===== config.mk =====
export PLATFORM = ihp-sg13g2
export DESIGN_NAME = sprite_line_engine
export DESIGN_NICKNAME = d
export VERILOG_FILES = /design/src/rtl/sprite_line_engine.sv
export SDC_FILE = /design/constraint.sdc
export NUM_CORES = 2
export LEC_CHECK = 0
export ABC_AREA = 1
export BUFFER_PORTS_ARGS = -buffer_cell sg13g2_buf_2
export CAP_MARGIN = 40
export CORE_MARGIN = 20
export CORE_UTILIZATION = 58
export CTS_CLUSTER_SIZE = 8
export DETAILED_ROUTE_END_ITERATION = 6
export PLACE_DENSITY_LB_ADDON = 0.05
export SLEW_MARGIN = 10
export SYNTH_ARGS = -nofsm -noshare
export SYNTH_HDL_FRONTEND = slang
export SYNTH_SLANG_ARGS = --single-unit

===== constraint.sdc =====
create_clock -name i_Clk -period 4.2 [get_ports i_Clk]
set_input_delay 0.63 -clock i_Clk [delete_from_list [all_inputs] [get_ports i_Clk]]
set_output_delay 0.63 -clock i_Clk [all_outputs]
set_load 0.05 [all_outputs]

===== src/rtl/sprite_line_engine.sv =====
`default_nettype none
// ============================================================================
// Module  : sprite_line_engine
// Brief   : Per-scanline multi-sprite renderer into a ping-pong line buffer.
//           Optional mirroring support is built when SPRITE_FLIP_EN is defined.
// Revision: 1.0 - initial release
// ============================================================================
module sprite_line_engine #(
    parameter int NUM_SPRITES      = 8,
    parameter int SPRITES_PER_LINE = 4,
    parameter int LINE_W           = 320
) (
    input  logic                           i_Clk,
    input  logic                           reset,
    input  logic                           line_start,
    input  logic [9:0]                     next_row,
    input  logic                           attr_we,
    input  logic [$clog2(NUM_SPRITES)-1:0] attr_idx,
    input  logic                           attr_en,
    input  logic [5:0]                     attr_num,
    input  logic [9:0]                     attr_x,
    input  logic [9:0]                     attr_y,
    input  logic                           attr_hflip,
    input  logic                           attr_vflip,
    output logic [5:0]                     rom_sprite,
    output logic [2:0]                     rom_row,
    output logic [2:0]                     rom_col,
    input  logic [1:0]                     rom_pixel,
    input  logic [9:0]                     rd_column,
    output logic [1:0]                     rd_pixel,
    output logic                           busy,
    output logic                           overflow,
    output logic                           late,
    input  logic                           flags_clr
);

    localparam int IDX_W  = $clog2(NUM_SPRITES);
    localparam int SLOT_W = (SPRITES_PER_LINE > 1) ? $clog2(SPRITES_PER_LINE) : 1;
    localparam int CNT_W  = $clog2(SPRITES_PER_LINE + 1);
    localparam int CLR_W  = $clog2(LINE_W);
    localparam int ADDR_W = $clog2(2 * LINE_W);

    typedef enum logic [2:0] {
        S_IDLE  = 3'd0,
        S_CLEAR = 3'd1,
        S_SCAN  = 3'd2,
        S_DRAW  = 3'd3,
        S_DRAIN = 3'd4
    } state_t;

    state_t state, state_nx;

    // Attribute table; only the x position in buffer-entry units is kept.
    logic [NUM_SPRITES-1:0] en_tab;
    logic [5:0]             num_tab [NUM_SPRITES];
    logic [8:0]             xh_tab  [NUM_SPRITES];
    logic [9:0]             y_tab   [NUM_SPRITES];
    logic                   unused_x0;

    assign unused_x0 = attr_x[0];

    always_ff @(posedge i_Clk) begin
        if (reset) begin
            en_tab <= '0;
        end else if (attr_we) begin
            en_tab[attr_idx] <= attr_en;
        end
    end

    always_ff @(posedge i_Clk) begin
        if (attr_we) begin
            num_tab[attr_idx] <= attr_num;
            xh_tab[attr_idx]  <= attr_x[9:1];
            y_tab[attr_idx]   <= attr_y;
        end
    end

`ifdef SPRITE_FLIP_EN
    logic [NUM_SPRITES-1:0] hf_tab;
    logic [NUM_SPRITES-1:0] vf_tab;

    always_ff @(posedge i_Clk) begin
        if (attr_we) begin
            hf_tab[attr_idx] <= attr_hflip;
            vf_tab[attr_idx] <= attr_vflip;
        end
    end
`else
    logic unused_flip;
    assign unused_flip = attr_hflip ^ attr_vflip;
`endif

    logic              wr_bank;
    logic [9:0]        row_q;
    logic [CLR_W-1:0]  clr_idx;
    logic [IDX_W-1:0]  scan_idx;
    logic [CNT_W-1:0]  nhits;
    logic [CNT_W-1:0]  cur_slot;
    logic [2:0]        col;
    logic              pend;
    logic [9:0]        pend_entry;

    logic [IDX_W-1:0]  slot_idx [SPRITES_PER_LINE];
    logic [2:0]        slot_row [SPRITES_PER_LINE];

    logic [9:0]        scan_dy;
    logic              scan_hit, scan_room, scan_take, scan_last;
    logic [CNT_W-1:0]  scan_cnt;
    logic [IDX_W-1:0]  draw_idx;
    logic [2:0]        draw_row;
    logic [9:0]        draw_entry;

    assign scan_dy   = row_q - y_tab[scan_idx];
    assign scan_hit  = (state == S_SCAN) && en_tab[scan_idx] && (scan_dy < 10'd16);
    assign scan_room = nhits < CNT_W'(SPRITES_PER_LINE);
    assign scan_take = scan_hit && scan_room;
    assign scan_last = scan_idx == IDX_W'(NUM_SPRITES - 1);
    assign scan_cnt  = nhits + CNT_W'(scan_take);

    assign draw_idx   = slot_idx[cur_slot[SLOT_W-1:0]];
    assign draw_row   = slot_row[cur_slot[SLOT_W-1:0]];
    assign draw_entry = {1'b0, xh_tab[draw_idx]} + {7'd0, col};

    always_ff @(posedge i_Clk) begin
        if (reset) begin
            state <= S_IDLE;
        end else begin
            state <= state_nx;
        end
    end

    always_comb begin
        state_nx   = state;
        busy       = (state != S_IDLE);
        rom_sprite = '0;
        rom_row    = '0;
        rom_col    = '0;
        case (state)
            S_CLEAR: if (clr_idx == CLR_W'(LINE_W - 1)) state_nx = S_SCAN;
            S_SCAN:  if (scan_last) state_nx = (scan_cnt != '0) ? S_DRAW : S_IDLE;
            S_DRAW: begin
                rom_sprite = num_tab[draw_idx];
`ifdef SPRITE_FLIP_EN
                rom_row    = vf_tab[draw_idx] ? ~draw_row : draw_row;
                rom_col    = hf_tab[draw_idx] ? ~col : col;
`else
                rom_row    = draw_row;
                rom_col    = col;
`endif
                if (col == 3'd7 && cur_slot == '0) state_nx = S_DRAIN;
            end
            S_DRAIN: state_nx = S_IDLE;
            default: state_nx = state;
        endcase
        if (line_start) state_nx = S_CLEAR;
    end

    always_ff @(posedge i_Clk) begin
        if (reset) begin
            wr_bank    <= 1'b0;
            row_q      <= '0;
            clr_idx    <= '0;
            scan_idx   <= '0;
            nhits      <= '0;
            cur_slot   <= '0;
            col        <= '0;
            pend       <= 1'b0;
            pend_entry <= '0;
        end else begin
            pend       <= (state == S_DRAW) && !line_start;
            pend_entry <= draw_entry;
            if (line_start) begin
                wr_bank  <= ~wr_bank;
                row_q    <= next_row;
                clr_idx  <= '0;
                scan_idx <= '0;
                nhits    <= '0;
                col      <= '0;
            end else begin
                case (state)
                    S_CLEAR: clr_idx <= clr_idx + CLR_W'(1);
                    S_SCAN: begin
                        scan_idx <= scan_idx + IDX_W'(1);
                        nhits    <= scan_cnt;
                        cur_slot <= scan_cnt - CNT_W'(1);
                        col      <= '0;
                    end
                    S_DRAW: begin
                        col <= col + 3'd1;
                        if (col == 3'd7) cur_slot <= cur_slot - CNT_W'(1);
                    end
                    default: ;
                endcase
            end
        end
    end

    always_ff @(posedge i_Clk) begin
        if (scan_take && !line_start) begin
            slot_idx[nhits[SLOT_W-1:0]] <= scan_idx;
            slot_row[nhits[SLOT_W-1:0]] <= scan_dy[3:1];
        end
    end

    // Clearing takes priority over a same-cycle set.
    always_ff @(posedge i_Clk) begin
        if (reset) begin
            overflow <= 1'b0;
            late     <= 1'b0;
        end else begin
            if (flags_clr)                               overflow <= 1'b0;
            else if (scan_hit && !scan_room && !line_start) overflow <= 1'b1;
            if (flags_clr)                               late <= 1'b0;
            else if (line_start && state != S_IDLE)      late <= 1'b1;
        end
    end

    // Both banks share one array: bank 1 sits at offset LINE_W.
    logic [1:0]        line_mem [2*LINE_W];
    logic              mem_we;
    logic [9:0]        mem_entry;
    logic [1:0]        mem_data;
    logic [ADDR_W-1:0] mem_waddr;
    logic [ADDR_W-1:0] mem_raddr;

    always_comb begin
        mem_we    = 1'b0;
        mem_entry = pend_entry;
        mem_data  = rom_pixel;
        if (state == S_CLEAR && !line_start) begin
            mem_we    = 1'b1;
            mem_entry = 10'(clr_idx);
            mem_data  = 2'd0;
        end else if (pend && rom_pixel != 2'd0 && pend_entry < 10'(LINE_W)) begin
            mem_we = 1'b1;
        end
    end

    assign mem_waddr = ADDR_W'(mem_entry) + (wr_bank ? ADDR_W'(LINE_W) : ADDR_W'(0));
    assign mem_raddr = ADDR_W'(rd_column[9:1]) + (wr_bank ? ADDR_W'(0) : ADDR_W'(LINE_W));

    always_ff @(posedge i_Clk) begin
        if (mem_we) line_mem[mem_waddr] <= mem_data;
    end

    always_ff @(posedge i_Clk) begin
        if (reset) begin
            rd_pixel <= 2'd0;
        end else if ({1'b0, rd_column} < 11'(2 * LINE_W)) begin
            rd_pixel <= line_mem[mem_raddr];
        end else begin
            rd_pixel <= 2'd0;
        end
    end

endmodule
`default_nettype wire


==> results.sh <==
export IMPL_via_per_inst=6.11
export IMPL_portBuffers=71
export IMPL_dp_hpwl_mm=245
export IMPL_cp_end_kind="primary output"
export IMPL_finalHoldViolCount=0
export IMPL_area_growth_syn_to_layout_pct=15.5
export IMPL_htreeDepth=5
export IMPL_cpPeakStageDelay_ps=470
export IMPL_place_gp_congestion=0.500
export IMPL_dieArea_um2=291000
export IMPL_final_max_slew_viol_count=0
export IMPL_finalCriticalPeriod_ps=3510
export IMPL_cp_top_family="buffers and inverters"
export IMPL_p_seq_share_pct=57.8
export IMPL_combPwrFrac_pct=6.2
export IMPL_final_cells=11332
export IMPL_core_um2=247000
export IMPL_die_h_um=540
export IMPL_path_class="flip-flop to primary output"
export IMPL_tns_ps=0
export IMPL_dp_cells=11082
export IMPL_p_sw_share_pct=17.3
export IMPL_clkSinkCount=1567
export IMPL_grt_total_usage_pct=14.2
export IMPL_path_clk_slew_ps=20
export IMPL_synth_cells=9185
export IMPL_vias=69291
export IMPL_irDropWorstVdd_uv=10800
export IMPL_start_kind="flip-flop"
export IMPL_wirelength_metal2_mm=163
export IMPL_switchingPower_mw=6.34
export IMPL_fill_cells=12127
export IMPL_cts_resized=0
export IMPL_cts_tree="built"
export IMPL_ys_ff_latch=1567
export IMPL_grt_pass1_wl_mm=487
export IMPL_pwr_density_cell_nw_per_um2=218
export IMPL_rows=131
export IMPL_root_buffer="buf_16"
export IMPL_first_global_vias=66429
export IMPL_worst_pin_slew_ps=1160
export IMPL_postRouteAntennaNets=0
export IMPL_cts_setup_buffers=0
export IMPL_drt_wl_total_mm=330
export IMPL_diodes=0
export IMPL_path_buf_inv=8
export IMPL_synth_seq_area_share_pct=53.0
export IMPL_outcome="finished, violations left"
export IMPL_cp_cell_sequence="buf_1, inv_2, o21ai_1, nand2_1, inv_8, buf_1, buf_1, buf_1, buf_1, nor2_1, o21ai_1, o21ai_1, a21oi_1, buf_2"
export IMPL_syn_area_um2=145000
export IMPL_initial_utilization_pct=58.6
export IMPL_yosys_top_cells_area="dfrbpq_1, o21ai_1, nand2_1, nand2_2, a21oi_1"
export IMPL_p_int_mw=30.2
export IMPL_path_max_fanout=8
export IMPL_crit_top_cell="buf_1"
export IMPL_die_w_um=540
export IMPL_antenna_found_initial=1
export IMPL_synth_distinct_cells=38
export IMPL_clkPwrFrac_pct=36.0
export IMPL_cp_data_arrival_time_ps=2880
export IMPL_first_iter_violations=4632
export IMPL_setup_viol=0
export IMPL_post_drt_wl_per_cell_um=29.1
export IMPL_maxCapViolations=0
export IMPL_yosys_warnings=1
export IMPL_holdBufCountCts=0
export IMPL_grt_max_degree=17
export IMPL_avgSynthCellArea_um2=15.8
export IMPL_clockBufferDepth=4
export IMPL_rsz0062_at_grt="no"
export IMPL_synth_main_ff_cell="dfrbpq_1"
export IMPL_final_layout_size_suffix_gt1_share_pct=9.78
export IMPL_synth_top_area_share_pct=53.0
export IMPL_skew_ps=10.3
export IMPL_worstSkewPairLatency_ps=450
export IMPL_synth_largest_area_cell="dfrbpq_1"
export IMPL_violations="max-fanout violations"
export IMPL_cts_inserted_buffers=245
export IMPL_drv_fanout=1
export IMPL_firstDrtPassIters=5
export IMPL_crit_path_top_delay_cell="nand2_1"
export IMPL_relSlewSlack_pct=53.8
export IMPL_grt_overflow=0
export IMPL_dr_wl_metal3_mm=147
export IMPL_taps=0
export IMPL_holdWs_ps=285
export IMPL_fin_crit_sh_pct=83.6
export IMPL_fmax_mhz=285
export IMPL_p_leak_nw=5850
export IMPL_drc=0
export IMPL_required_ps=3570
export IMPL_wl_metal4_mm=19.0
export IMPL_hp_class="flip-flop to flip-flop"
export IMPL_final_core_util_pct=67.7
export IMPL_final_nets=11388
export IMPL_ioPinCount=76
-- power groups by stage --
stage / clock network, mW / logic, mW / registers (mW)
after CTS: 13.2 / 2.21 / 21.1
final: 13.2 / 2.27 / 21.1
after detailed placement: 0 / 2.19 / 21.3
after global routing: 13.7 / 2.51 / 21.2
after global placement: 0 / 2.16 / 21.3
after floorplan: 0 / 1.64 / 21.2
-- flip-flops by register name, indices dropped and copies added (netlist names), 10 cells and up, named ones only --
register    flops
line_mem     1280
y_tab          80
xh_tab         72
num_tab        48
slot_idx       12
slot_row       12
pend_entry     10
row_q          10
-- final timing paths --
check / from / to / slack [ps] / cells past startpoint
hold / removal: line_mem[178][1] / line_mem[178][1] / 290 / 2
hold reg to reg: line_mem[178][1] / line_mem[178][1] / 290 / 2
setup / recovery: flip-flop / rom_sprite[3] / 690 / 14
setup reg to reg: state[0] / line_mem[232][1] / 820 / 16
-- cell families after synthesis --
logic type / Yosys count / share of synthesized area, %
compound gates: 2835 / 18.3
xor+xnor: 18 / 0.180
buf+inv: 1157 / 7.39
flops: 1567 / 53.0
mux: 17 / 0.213
other cells: 1 / 0.00501
simple gates: 3590 / 21.0
-- synthesized netlist by cell type, types with 3 or more instances --
master,count
a21o_1,74
buf_2,128
and3_1,7
xnor2_1,13
dfrbpq_1,1567
nor2_1,164
inv_2,6
nand3_1,471
and2_1,20
buf_8,47
mux2_1,17
nor3_1,94
o21ai_1,1961
xor2_1,5
a21oi_2,3
nand3b_1,15
buf_16,46
a21oi_1,688
nand4_1,4
nand2b_1,332
a221oi_1,85
nand2_1,1787
buf_4,41
nor2b_2,12
inv_8,3
nor2b_1,23
buf_1,456
inv_1,428
nor2_2,6
a22oi_1,24
nand2_2,647
-- per-layer routing --
metal / GRT usage [%] / part of all wire, % / vias up
Metal1: - / - / 34631
Metal5: 0.0336 / 0.24 / -
Metal3: 23.1 / 45 / 2419
Metal2: 34.0 / 49 / 32179
Metal4: 0.579 / 5.8 / 62
-- placed cells by master (no fill, tap or decap), drive strengths merged, types with 74 or more instances in the layout --
cell / instances
nand3: 471
nor2: 170
dfrbpq: 1567
a21oi: 691
inv: 440
nand2: 2434
nand2b: 334
o21ai: 1961
buf: 1298
nor3: 96
a221oi: 85
a21o: 74
tiehi: 1567
-- per-stage QoR --
step	power, mW	setup WS (ps)	cell area [um2]
2_1_floorplan	22.9	1640	156000
3_3_place_gp	23.4	663	156000
3_5_place_dp	23.5	594	156000
4_1_cts	36.5	474	167000
5_1_grt	37.4	248	167000
6_report	36.6	689	167000
-- tightest hold or removal path, stage by stage (launching register included) --
cell and delay (ps):
dfrbpq_1 170, nand2_1 40, o21ai_1 40
-- cell type report --
cell class	instances	area, um2	share of cell area, %
multi-input combinational	6460	57500	34.3
sequential	1567	76800	45.9
tie	1567	11400	6.79
timing repair buffer	1049	8070	4.82
clock inverter	1	5.44	0.00325
inverter	439	2450	1.46
clock buffer	249	11300	6.75
No activity file was read; power rests on OpenSTA's default activity.
